--- src/rtl/chunked_add_sequencer.sv ---
// Time-multiplexes one external CHUNK_WIDTH-bit combinational adder over wide operands,
// LSB chunk first, with the carry chained through a register between cycles.
module chunked_add_sequencer #(
  parameter int CHUNK_WIDTH = 8,
  parameter int NUM_CHUNKS  = 4,
  localparam int TOTAL_WIDTH = CHUNK_WIDTH * NUM_CHUNKS
) (
  input  logic                   clk,
  input  logic                   rst_n,
  input  logic                   in_valid,
  output logic                   in_ready,
  input  logic [TOTAL_WIDTH-1:0] in_a,
  input  logic [TOTAL_WIDTH-1:0] in_b,
  input  logic                   in_cin,
  output logic [CHUNK_WIDTH-1:0] add_a,
  output logic [CHUNK_WIDTH-1:0] add_b,
  output logic                   add_cin,
  input  logic [CHUNK_WIDTH-1:0] add_sum,
  input  logic                   add_cout,
  output logic                   out_valid,
  input  logic                   out_ready,
  output logic [TOTAL_WIDTH-1:0] out_sum,
  output logic                   out_cout,
  output logic                   busy
);

  localparam int IDX_W = (NUM_CHUNKS > 1) ? $clog2(NUM_CHUNKS) : 1;

  typedef enum logic [1:0] {
    IDLE = 2'd0,
    RUN  = 2'd1,
    DONE = 2'd2
  } state_t;

  // state is left as a plain named signal so checkers can bind to it directly.
  state_t                 state;
  state_t                 state_next;
  logic [IDX_W-1:0]       chunk_idx;
  logic                   carry_reg;
  logic [TOTAL_WIDTH-1:0] a_reg;
  logic [TOTAL_WIDTH-1:0] b_reg;
  logic                   last_chunk;

  assign last_chunk = (chunk_idx == IDX_W'(NUM_CHUNKS - 1));

  // Handshakes: a transfer happens on a rising edge where valid & ready are both 1.
  // in_ready is high only in IDLE; out_valid is high only in DONE and the result is
  // held unchanged until out_ready is seen, so a stalled consumer never loses data.
  always_ff @(posedge clk) begin
    if (!rst_n) begin
      state <= IDLE;
    end else begin
      state <= state_next;
    end
  end

  always_comb begin
    state_next = state;
    in_ready   = 1'b0;
    out_valid  = 1'b0;
    busy       = 1'b0;
    add_a      = '0;
    add_b      = '0;
    add_cin    = 1'b0;
    case (state)
      IDLE: begin
        in_ready = 1'b1;
        if (in_valid) state_next = RUN;
      end
      RUN: begin
        busy    = 1'b1;
        add_cin = carry_reg;
        for (int i = 0; i < NUM_CHUNKS; i++) begin
          if (chunk_idx == IDX_W'(i)) begin
            add_a = a_reg[i*CHUNK_WIDTH +: CHUNK_WIDTH];
            add_b = b_reg[i*CHUNK_WIDTH +: CHUNK_WIDTH];
          end
        end
        if (last_chunk) state_next = DONE;
      end
      DONE: begin
        busy      = 1'b1;
        out_valid = 1'b1;
        if (out_ready) state_next = IDLE;
      end
      default: state_next = IDLE;
    endcase
  end

  always_ff @(posedge clk) begin
    if (!rst_n) begin
      chunk_idx <= '0;
      carry_reg <= 1'b0;
      a_reg     <= '0;
      b_reg     <= '0;
      out_sum   <= '0;
      out_cout  <= 1'b0;
    end else begin
      case (state)
        IDLE: begin
          if (in_valid) begin
            a_reg     <= in_a;
            b_reg     <= in_b;
            carry_reg <= in_cin;
            chunk_idx <= '0;
          end
        end
        RUN: begin
          for (int i = 0; i < NUM_CHUNKS; i++) begin
            if (chunk_idx == IDX_W'(i)) begin
              out_sum[i*CHUNK_WIDTH +: CHUNK_WIDTH] <= add_sum;
            end
          end
          carry_reg <= add_cout;
          if (last_chunk) begin
            out_cout  <= add_cout;
            chunk_idx <= '0;
          end else begin
            chunk_idx <= chunk_idx + IDX_W'(1);
          end
        end
        default: ;
      endcase
    end
  end

endmodule

--- config.mk ---
export PLATFORM = asap7
export DESIGN_NAME = chunked_add_sequencer
export DESIGN_NICKNAME = d
export VERILOG_FILES = /design/src/rtl/chunked_add_sequencer.sv
export SDC_FILE = /design/constraint.sdc
export NUM_CORES = 1
export LEC_CHECK = 0
export ABC_AREA = 1
export BUFFER_PORTS_ARGS = -buffer_cell BUFx4_ASAP7_75t_R
export CORE_AREA = 1 1 14.8 21.9
export CORNER = WC
export CTS_CLUSTER_SIZE = 20
export DETAILED_ROUTE_END_ITERATION = 12
export DIE_AREA = 0 0 15.8 22.9
export GPL_TIMING_DRIVEN = 0
export SKIP_LAST_GASP = 1
export SLEW_MARGIN = 10
export SYNTH_ARGS = -nofsm -noshare
export SYNTH_HDL_FRONTEND = slang
export SYNTH_SLANG_ARGS = --single-unit
export TNS_END_PERCENT = 10
--- constraint.sdc ---
# times in ps, capacitances in fF
create_clock -name clk -period 565 [get_ports clk]
set_input_delay 84.75 -clock clk [delete_from_list [all_inputs] [get_ports clk]]
set_output_delay 84.75 -clock clk [all_outputs]
set_load 5 [all_outputs]
Word-level counts from Yosys, hierarchy flattened
Index checks and enable logic that the tools add are counted.
{ "classes": {"addsub": 1, "eq_ne": 8, "n_mux": 23, "n_reduce_logical": 11} }
{ "ops": {"columns": ["cell", "count"], "rows": [
  ["$mux W8", 10],
  ["$reduce_and A2 Y1", 6],
  ["$mux W2", 5],
  ["$eq A2 B2 Y1 const B", 3],
  ["$ne A2 B2 Y1 const B", 3],
  ["$pmux W2 S3", 1],
  ["$mux W1", 5],
  ["$eq A2 B1 Y1 const B", 2],
  ["$logic_not A2 Y1", 2],
  ["$pmux W2 S2", 1],
  ["$reduce_and A3 Y1", 1],
  ["$add A2 B1 Y2 const B", 1],
  ["$pmux W1 S2", 1],
  ["$reduce_bool A2 Y1", 1],
  ["$reduce_or A2 Y1", 1]
]} }
{ "word_totals": {"register_bits": 102, "inputBits": 78, "output_inout_bits": 53, "wordCells": 53} }

Depth between registers and ports, before layout
Gate-level depths: netlist (run 1).
{ "depth": {"ltp_word": 6, "ltp_mapped": 7, "depth_no_buf": 5} }

Worst setup path before layout (run 1)
OpenSTA, ideal clock, no wires.
{ "synth_path": {"path_type": "register to output", "from": "register state[0]", "to": "output port add_a[1]", "arrival_time_ps": 317.7, "required_ps": 480.2, "setup_slack_ps": 162.6, "path_stages_with_launch": 5, "n_path_buf": 1, "cell_sequence": "DFFHQNx1 -> INVx1 -> NAND2x2 -> BUFx2 -> AOI21x1"} }
{ "synth_via": {"elab_chain_cells": 2} }
{ "synth_lines": {"columns": ["element", "line_no", "source"], "rows": [
  ["start, declared", "36", "state_t state;"],
  ["start signal, assigned", "53", "state <= state_next;"],
  ["$eq A2 B1 Y1", "65", "case (state)"],
  ["$mux W8", "65", null],
  ["end, declared", "15", "output logic [CHUNK_WIDTH-1:0] add_a,"]
]} }
Every way passes these cells.

Worst setup path after layout (run 1)
{ "layout_path": {"from": "register chunk_idx[1]", "to": "output port add_b[5]"} }
{ "layout_via": {"elab_chain_cells": 6, "word_cells_on_any_way": 9, "classes_between": "eq/ne: 3; mux: 5; reduce/logical: 1"} }
{ "layout_lines": {"columns": ["element", "line_no", "source"], "rows": [
  ["start, declared", "38", "logic [IDX_W-1:0] chunk_idx;"],
  ["start signal, assigned", "119", "chunk_idx <= chunk_idx + IDX_W'(1);"],
  ["$logic_not A2 Y1", "74", "if (chunk_idx == IDX_W'(i)) begin"],
  ["$mux W8 (3 in series)", "74", null],
  ["$mux W8 (*)", "74", null],
  ["$mux W8 (*)", "65", null],
  ["end, declared", "16", "output logic [CHUNK_WIDTH-1:0] add_b,"]
]} }
Every way passes the cells marked *; elsewhere a longest branch is shown, timed or not.

==> results.sh, run 1 <==
export IMPL_status="complete, no violations"
export IMPL_wl_per_cell_um=2.21
export IMPL_max_slew_margin=0.464
export IMPL_cts_root_buf="BUFx4"
export IMPL_insertion_delay_ps=98
export IMPL_tns_ps=0
export IMPL_yosys_cell_types_count=24
export IMPL_reg2reg_slack_ps=212
export IMPL_r2r_end="a_reg[8]$_SDFFE_PN0P_"
export IMPL_tritoncts="done"
export IMPL_min_from="in_b[5]"
export IMPL_antenna_cells=0
export IMPL_first_pass_iters=3
export IMPL_r2r_start="state[0]$_SDFFE_PN0P_"
export IMPL_initial_core_util=0.294
export IMPL_worst_hold_path_type="in2reg"
export IMPL_overflow=0
export IMPL_rsz0062_at_grt="yes"
export IMPL_die_h_um=22.9
export IMPL_irDropWorstVdd_mv=1.28
export IMPL_core_area_um2=286
export IMPL_gp_congestion=0.550
export IMPL_drc=0
export IMPL_ys_ff_latch=102
export IMPL_max_freq_mhz=1790
export IMPL_syn2layout_area_growth_pct=24.1
export IMPL_min_to="b_reg[5]$_SDFFE_PN0P_"
export IMPL_power_uw=382
export IMPL_drv_cap=0
export IMPL_holdPathStages=3
export IMPL_postCtsHoldBufs=0
export IMPL_yosysWarnings=1
export IMPL_max_stage_delay_ps=88
export IMPL_htreeDepth=3
export IMPL_io_pins=131
export IMPL_synth_cells=631
export IMPL_syn_nets=709
export IMPL_hold_violations=0
export IMPL_start_kind="flop"
export IMPL_fin_worst_skew_ps=6.64
export IMPL_worst_slack_ps=7.44
export IMPL_worstMarginPinSlew_ps=171
export IMPL_drt_iter0_markers=75
export IMPL_die_w_um=15.8
export IMPL_drive_gt1_frac=0.294
export IMPL_setup_viol=0
export IMPL_fin_crit_sh=0.987
export IMPL_post_place_ws_ps=93.4
export IMPL_r2r_cells=6
export IMPL_grt_usage=0.0709
export IMPL_dp_hpwl_mm=1.69
export IMPL_startpoint="chunk_idx[1]$_SDFFE_PN0P_"
export IMPL_period_needed_ps=558
export IMPL_clock_path_buffers=2
export IMPL_drtAntennaViolNets=0
export IMPL_postSynthAreaPerCell_um2=0.133
export IMPL_cp_common_cell="BUFx12f"
export IMPL_crit_arrival_ps=473
export IMPL_yosysSeqAreaShare=0.354
export IMPL_syn_area_um2=84.1
export IMPL_p_leak_uw=1.32
export IMPL_grt_pass1_wl_mm=3.12
export IMPL_layout_nets=856
export IMPL_crit_required_ps=480
export IMPL_postRouteWirelength_mm=2.07
export IMPL_die_area_um2=362
export IMPL_path_cells="BUFx6f -> BUFx12f -> NAND2x2 -> BUFx12f -> NOR2x2 -> NOR2x1 -> AOI21x1 -> BUFx4"
export IMPL_port_buffers=130
export IMPL_viasPerCell=6.05
export IMPL_cts_sinks=102
export IMPL_grt_pass1_vias=5625
export IMPL_drv_slew=0
export IMPL_p_per_area_nw_per_um2=3660
export IMPL_grt_start_max_net_pins=18
export IMPL_cp_slowest_cell="DFFHQNx1"
export IMPL_cts_made_buffers=9
export IMPL_clkTransAtPathRegs_ps=48
export IMPL_rows=77
export IMPL_cp_end_kind="primary output"
export IMPL_vias=5673
export IMPL_worstPathMaxFanout=10
export IMPL_crit_type="reg2out"
-- timing repair --
| action | 4_1_cts | 5_1_grt |
|---|---|---|
| setup buffers | 1 | 5 |
| hold endpoints to repair | 0 | 0 |
| gates resized for setup | 1 | 0 |
| pin swaps | 0 | 1 |
| endpoints found under the setup margin | 11 | 11 |
-- placed cells by master, fill, tap and decap left out, types with 2 or more instances in the layout --
cell        n
BUFx4     139
AOI21x1   112
DFFHQNx1  102
NOR2x1     74
NAND2x1    68
AO21x1     64
INVx1      40
OAI21x1    34
NOR3x1     32
BUFx2      25
NAND3x1    25
BUFx3      13
BUFx4f     10
BUFx6f      9
AND2x2      9
NAND2x2     5
NOR2x2      5
INVx3       3
BUFx12f     2
INVx2       2
INVx6       2
-- worst max-delay path, delay by kind of cell, from the launching register on --
kind	cells	cell delay [ps]
buf+inv	4	175
simple gates	3	91
flops	1	88
compound gates	1	17
-- where the power goes --
group          total (uW)  switching (uW)  internal [uW]
Sequential            184            5.67            178
Combinational        89.1            52.4           35.6
Clock                 110            61.0           48.5
Total                 382             119            262
-- Yosys cell counts, drive strengths merged --
master / n / area share
AOI21: 112 / 0.16
NOR3: 32 / 0.061
NAND2: 73 / 0.079
OA21: 1 / 0.0012
INV: 44 / 0.024
AND2: 9 / 0.0094
DFFHQN: 102 / 0.35
OAI21: 34 / 0.047
NOR2: 79 / 0.086
OR3: 1 / 0.0010
BUF: 53 / 0.066
AO21: 64 / 0.067
AND3: 1 / 0.0010
NAND3: 25 / 0.048
OR2: 1 / 0.0010
-- stage by stage --
stage	std cells	instance area, um2	util	hold WS, ps
after floorplan	631	84.1	-	94.9
after global placement	915	102	0.356	92.4
after detailed placement	915	102	0.356	93.1
after CTS	932	104	0.363	21.6
after global routing	937	104	0.365	18.0
final	937	104	0.365	25.7
-- layer usage --
| layer | vias to the layer above | part of all wire | routed length (um) | GRT usage |
|---|---|---|---|---|
| M1 | 2363 | - | - | - |
| M2 | 3027 | 0.37 | 759 | 0.145 |
| M3 | 231 | 0.53 | 1110 | 0.156 |
| M4 | 52 | 0.068 | 142 | 0.0199 |
| M5 | 0 | 0.031 | 65 | 0.0219 |
| M6 | 0 | 0 | 0 | 0 |
| M7 | - | 0 | 0 | 0 |
-- layout make-up --
class | instances | area, um2
Fill cell | 1465 | 182
Clock inverter | 4 | 0.408
Sequential cell | 102 | 29.7
Buffer | 53 | 5.53
Tap cell | 154 | 4.49
Timing Repair Buffer | 136 | 13.7
Multi-Input combinational cell | 432 | 46.8
Inverter | 44 | 2.01
Clock buffer | 12 | 1.68
-- cell families after synthesis --
| logic type | Yosys count | synth area share |
|---|---|---|
| flip-flops | 102 | 0.354 |
| AO/OA/AOI/OAI | 211 | 0.270 |
| AND/OR/NAND/NOR | 221 | 0.286 |
| buffers and inverters | 97 | 0.0895 |
-- worst max path at each step --
stage,cells past startpoint,to
floorplan,4,add_a[1]
global placement,5,add_a[3]
detailed placement,5,add_a[3]
CTS,7,add_a[6]
global route,8,add_b[5]
finish,8,add_b[5]
Power figures use the tool's default switching activity.
==> inputs of run 2 (changes only) <==
--- a/config.mk
+++ b/config.mk
@@ -13,6 +13,7 @@
 export DETAILED_ROUTE_END_ITERATION = 12
 export DIE_AREA = 0 0 15.8 22.9
 export GPL_TIMING_DRIVEN = 0
+export HOLD_SLACK_MARGIN = 10.0
 export SKIP_LAST_GASP = 1
 export SLEW_MARGIN = 10
 export SYNTH_ARGS = -nofsm -noshare
==> constraint.sdc (replaced) <==
# times in ps, capacitances in fF
create_clock -name clk -period 500 [get_ports clk]
set_input_delay 75 -clock clk [delete_from_list [all_inputs] [get_ports clk]]
set_output_delay 75 -clock clk [all_outputs]
set_load 5 [all_outputs]
==> results.sh, run 2 (synthesis gave the netlist of run 1 again) <==
export IMPL_cts_sinks=102
export IMPL_gp_congestion=0.550
export IMPL_drive_gt1_frac=0.307
export IMPL_insertion_delay_ps=98
export IMPL_grt_pass1_wl_mm=3.14
export IMPL_rows=77
export IMPL_status="complete, but fails checks"
export IMPL_fillers=1473
export IMPL_initial_core_util=0.294
export IMPL_max_freq_mhz=1960
export IMPL_p_sw_frac=0.312
export IMPL_worstPathBufferInverterCount=4
export IMPL_tns_ps=-72.9
export IMPL_period_needed_ps=510
export IMPL_final_core_util=0.370
export IMPL_io_pins=131
export IMPL_drt_m2_wl_um=753
export IMPL_worstMarginPinSlew_ps=168
export IMPL_hold_violations=0
export IMPL_wl_m3_mm=1.12
export IMPL_core_area_um2=286
export IMPL_irDropWorstVdd_mv=1.45
export IMPL_drv_slew=0
export IMPL_clock_path_buffers=2
export IMPL_internal_power_uw=298
export IMPL_fin_worst_skew_ps=6.33
export IMPL_worst_slack_ps=-10.4
export IMPL_path_cells="BUFx6f -> BUFx12f -> NAND2x2 -> BUFx3 -> NOR2x1 -> NOR2x1 -> AOI21x1 -> BUFx4f"
export IMPL_wl_per_cell_um=2.19
export IMPL_die_w_um=15.8
export IMPL_postRouteWirelength_mm=2.08
export IMPL_max_stage_delay_ps=88
export IMPL_drv_cap=0
export IMPL_grt_start_max_net_pins=20
export IMPL_start_kind="flop"
export IMPL_final_common_cell="BUFx4"
export IMPL_syn2layout_area_growth_pct=26.2
export IMPL_final_cell_mix="BUFx4 (131), AOI21x1 (112), DFFHQNx1 (102), NOR2x1 (74), NAND2x1 (68)"
export IMPL_antenna_cells=0
export IMPL_violations="setup timing"
export IMPL_m4_length_um=148
export IMPL_worst_hold_path_type="in2reg"
export IMPL_first_pass_iters=4
export IMPL_tritoncts="done"
export IMPL_dp_hpwl_mm=1.69
export IMPL_clkTransAtPathRegs_ps=47
export IMPL_drc=0
export IMPL_cts_made_buffers=9
export IMPL_max_slew_margin=0.474
export IMPL_crit_type="reg2out"
export IMPL_drtAntennaViolNets=0
export IMPL_setup_viol=12
export IMPL_viasPerCell=6.06
export IMPL_p_seq_frac=0.478
export IMPL_port_buffers=130
export IMPL_htreeDepth=3
export IMPL_rsz0062_at_grt="yes"
export IMPL_power_uw=435
export IMPL_die_h_um=22.9
export IMPL_p_leak_uw=1.35
export IMPL_p_sw_uw=136
export IMPL_crit_arrival_ps=435
export IMPL_crit_required_ps=425
export IMPL_vias=5771
export IMPL_layout_nets=871
export IMPL_instances_no_fill=952
export IMPL_cp_end_kind="primary output"
export IMPL_cp_top_family="buffers and inverters"
export IMPL_grt_usage=0.0713
export IMPL_fin_crit_sh=1.02
export IMPL_die_area_um2=362
export IMPL_p_comb_frac=0.237
export IMPL_p_per_area_nw_per_um2=4100
export IMPL_cp_common_cell="NOR2x1"
export IMPL_p_clk_frac=0.286
export IMPL_cp_slowest_cell="DFFHQNx1"
export IMPL_overflow=0
export IMPL_drt_iter0_markers=78
export IMPL_worstPathMaxFanout=6
export IMPL_cts_root_buf="BUFx4"
export IMPL_placed_cells=915
export IMPL_grt_pass1_vias=5666
run 2: changes by cell type in the layout (fill, tap and decap cells not counted):
cell / before / now
BUFx2: 25 / 34
BUFx4: 139 / 131
BUFx3: 13 / 14
BUFx4f: 10 / 16
BUFx6f: 9 / 16
INVx3: 3 / 2
INVx6: 2 / 3
run 2: layout make-up:
cell class	count	area, um2	share of cell area
Tap cell	154	4.49	0.0423
Inverter	44	2.06	0.0194
Multi-Input combinational cell	432	46.8	0.441
Timing Repair Buffer	152	15.3	0.144
Buffer	52	5.58	0.0527
Clock buffer	12	1.68	0.0158
Sequential cell	102	29.7	0.280
Clock inverter	4	0.408	0.00385
run 2: routing by layer:
metal,vias to the layer above,track usage,part of all wire
M3,225,0.156,0.54
M6,0,0,0
M5,0,0.0217,0.030
M1,2393,-,-
M2,3102,0.147,0.36
M7,-,0,0
M4,51,0.0198,0.071
run 2: repair_timing:
| item | CTS | global route |
|---|---|---|
| cloned | 0 | 0 |
| hold buffers | 0 | 8 |
| pin swaps | 3 | 1 |
| hold endpoints to repair | 0 | 8 |
| setup buffers | 11 | 3 |
| setup endpoints to repair | 18 | 19 |
| gates resized for setup | 22 | 0 |
run 2: metrics by stage:
step / worst slack (ps) / hold WS, ps / cell area (um2)
2_1_floorplan: 107 / 85.1 / 84.1
3_3_place_gp: 34.7 / 92.4 / 102
3_5_place_dp: 38.1 / 93.1 / 102
4_1_cts: -16.3 / 11.8 / 105
5_1_grt: -32.0 / 10.1 / 106
6_report: -10.4 / 16.1 / 106
run 2: final timing paths:
kind                             startpoint  depth (start not counted)                        to  slack, ps
setup / recovery  chunk_idx[1]$_SDFFE_PN0P_                          8                  add_a[4]        -10
hold / removal                    out_ready                          3     state[1]$_SDFFE_PN0P_         16
setup reg to reg  chunk_idx[1]$_SDFFE_PN0P_                          7  out_sum[15]$_SDFFE_PN0P_        141
hold reg to reg    out_sum[21]$_SDFFE_PN0P_                          3  out_sum[21]$_SDFFE_PN0P_         92
run 2: power by group through the flow:
| stage | registers, uW | logic [uW] | clock network, uW |
|---|---|---|---|
| after floorplan | 215 | 69.8 | 0 |
| after global placement | 216 | 100 | 0 |
| after global routing | 208 | 108 | 131 |
| after CTS | 208 | 103 | 126 |
| after detailed placement | 216 | 100 | 0 |
| final | 208 | 103 | 124 |
run 2: tightest hold or removal path, stage by stage:
cell and delay, ps:
BUFx4 27, OR3x1 25, AOI21x1 14
==> inputs of run 3 (changes only) <==
--- a/config.mk
+++ b/config.mk
@@ -7,11 +7,11 @@
 export LEC_CHECK = 0
 export ABC_AREA = 1
 export BUFFER_PORTS_ARGS = -buffer_cell BUFx4_ASAP7_75t_R
-export CORE_AREA = 1 1 14.8 21.9
+export CORE_AREA = 1 1 16.4 19.7
 export CORNER = WC
 export CTS_CLUSTER_SIZE = 20
 export DETAILED_ROUTE_END_ITERATION = 12
-export DIE_AREA = 0 0 15.8 22.9
+export DIE_AREA = 0 0 17.4 20.7
 export GPL_TIMING_DRIVEN = 0
 export HOLD_SLACK_MARGIN = 10.0
 export SKIP_LAST_GASP = 1
==> results.sh, run 3 (synthesis gave the netlist of run 1 again) <==
export IMPL_start_kind="flop"
export IMPL_grt_start_max_net_pins=20
export IMPL_p_leak_uw=1.35
export IMPL_insertion_delay_ps=97
export IMPL_violations="setup timing"
export IMPL_drt_iter0_markers=123
export IMPL_irDropWorstVdd_mv=1.25
export IMPL_multi_input_area_um2=46.9
export IMPL_port_buffers=130
export IMPL_die_area_um2=360
export IMPL_antenna_cells=0
export IMPL_cp_end_kind="primary output"
export IMPL_core_area_um2=282
export IMPL_grt_pass1_vias=5599
export IMPL_max_slew_margin=0.498
export IMPL_drive_gt1_frac=0.308
export IMPL_vias=5836
export IMPL_startpoint="chunk_idx[1]$_SDFFE_PN0P_"
export IMPL_fillers=1392
export IMPL_overflow=0
export IMPL_grt_pass1_wl_mm=3.07
export IMPL_cts_made_buffers=9
export IMPL_worstPathBufferInverterCount=4
export IMPL_final_cell_mix="BUFx4 (131), AOI21x1 (112), DFFHQNx1 (102), NOR2x1 (73), NAND2x1 (68)"
export IMPL_crit_required_ps=425
export IMPL_crit_type="reg2out"
export IMPL_fin_crit_sh=1.00
export IMPL_worstMarginPinSlew_ps=161
export IMPL_p_per_area_nw_per_um2=3940
export IMPL_clock_path_buffers=2
export IMPL_crit_arrival_ps=427
export IMPL_worstPathMaxFanout=6
export IMPL_status="complete, but fails checks"
export IMPL_drv_cap=0
export IMPL_r2r_start="chunk_idx[0]$_SDFFE_PN0P_"
export IMPL_drc=0
export IMPL_cp_slowest_cell="DFFHQNx1"
export IMPL_cp_top_family="buffers and inverters"
export IMPL_cts_root_buf="BUFx4"
export IMPL_worst_slack_ps=-2.24
export IMPL_wl_per_cell_um=2.18
export IMPL_postRouteWirelength_mm=2.04
export IMPL_first_pass_iters=3
export IMPL_gp_congestion=0.538
export IMPL_rows=68
export IMPL_setup_viol=4
export IMPL_tns_ps=-4.87
export IMPL_drtAntennaViolNets=0
export IMPL_fin_worst_skew_ps=7.08
export IMPL_max_stage_delay_ps=89
export IMPL_grt_usage=0.0691
export IMPL_worst_hold_path_type="in2reg"
export IMPL_htreeDepth=3
export IMPL_syn2layout_area_growth_pct=25.1
export IMPL_hold_violations=0
export IMPL_instances_no_fill=934
export IMPL_die_w_um=17.4
export IMPL_viasPerCell=6.25
export IMPL_layout_nets=871
export IMPL_max_freq_mhz=1990
export IMPL_placed_cells=897
export IMPL_tritoncts="done"
export IMPL_path_cells="BUFx6f -> BUFx12f -> NAND2x2 -> BUFx6f -> NOR2x1 -> NOR2x1 -> AOI21x1 -> BUFx4"
export IMPL_io_pins=131
export IMPL_dp_hpwl_mm=1.60
export IMPL_period_needed_ps=502
export IMPL_cts_sinks=102
export IMPL_die_h_um=20.7
export IMPL_final_common_cell="BUFx4"
export IMPL_min_from="in_b[22]"
export IMPL_rsz0062_at_grt="yes"
export IMPL_regArea_um2=29.7
export IMPL_initial_core_util=0.299
export IMPL_clkTransAtPathRegs_ps=47
export IMPL_drv_slew=0
## run 3: changes by cell type in the layout (fill, tap and decap cells not counted)
cell / before / now
BUFx10: 1 / 0
BUFx24: 1 / 0
BUFx3: 14 / 12
BUFx4f: 16 / 19
BUFx6f: 16 / 17
INVx3: 2 / 3
INVx5: 1 / 2
INVx6: 3 / 1
NOR2x1: 74 / 73
NOR2x2: 5 / 6
## run 3: area by class of cell
class,count,share of cell area
sequential,102,0.283
buffer,52,0.0534
multi-input combinational,432,0.445
clock buffer,12,0.0121
tap,136,0.0377
inverter,44,0.0195
clock inverter,4,0.00333
timing repair buffer,152,0.146
## run 3: report_power, final
part | total [uW] | internal (uW) | switching, uW
Combinational | 104 | 42.5 | 60.0
Clock | 104 | 37.5 | 66.1
Sequential | 208 | 201 | 6.41
Total | 415 | 281 | 132
## run 3: worst paths after layout
kind	cells past startpoint	slack, ps	endpoint
setup / recovery	8	-2	add_a[7]
hold reg to reg	3	93	out_sum[17]$_SDFFE_PN0P_
setup reg to reg	7	151	out_sum[30]$_SDFFE_PN0P_
hold / removal	3	18	b_reg[22]$_SDFFE_PN0P_
## run 3: timing repair
| item | in CTS | in global routing |
|---|---|---|
| pin swaps | 3 | 2 |
| gates cloned | 0 | 1 |
| setup buffers | 11 | 7 |
| resized for setup | 9 | 18 |
| hold buffers | 0 | 3 |
| setup endpoints to repair | 18 | 18 |
| hold endpoints to repair | 0 | 3 |
## run 3: worst register-to-register path, stage delays in order, from the launching register on
cell and delay (ps):
DFFHQNx1 88, BUFx6f 40, BUFx2 40, NOR2x2 31
NAND2x2 32, BUFx6f 43, AND2x2 38, NOR2x1 16
## run 3: per-layer routing
metal	wire (um)	vias up	global-route usage	part of all wire
M5	73	0	0.0217	0.036
M6	0	0	0	0
M4	157	54	0.0225	0.077
M2	830	3142	0.160	0.41
M1	-	2393	-	-
M3	973	247	0.134	0.48
M7	0	-	0	0
## run 3: metrics by stage
| stage | total power (uW) | setup WS, ps | hold WS [ps] | instance area (um2) | utilization |
|---|---|---|---|---|---|
| 6_report | 415 | -2.24 | 17.5 | 105 | 0.374 |
| 5_1_grt | 427 | -20.6 | 10.2 | 105 | 0.374 |
| 4_1_cts | 415 | -17.4 | 13.1 | 104 | 0.369 |
| 3_5_place_dp | 316 | 35.4 | 93.8 | 101 | 0.360 |
| 3_3_place_gp | 316 | 33.6 | 93.0 | 101 | 0.360 |
| 2_1_floorplan | 285 | 107 | 85.1 | 84.1 | - |
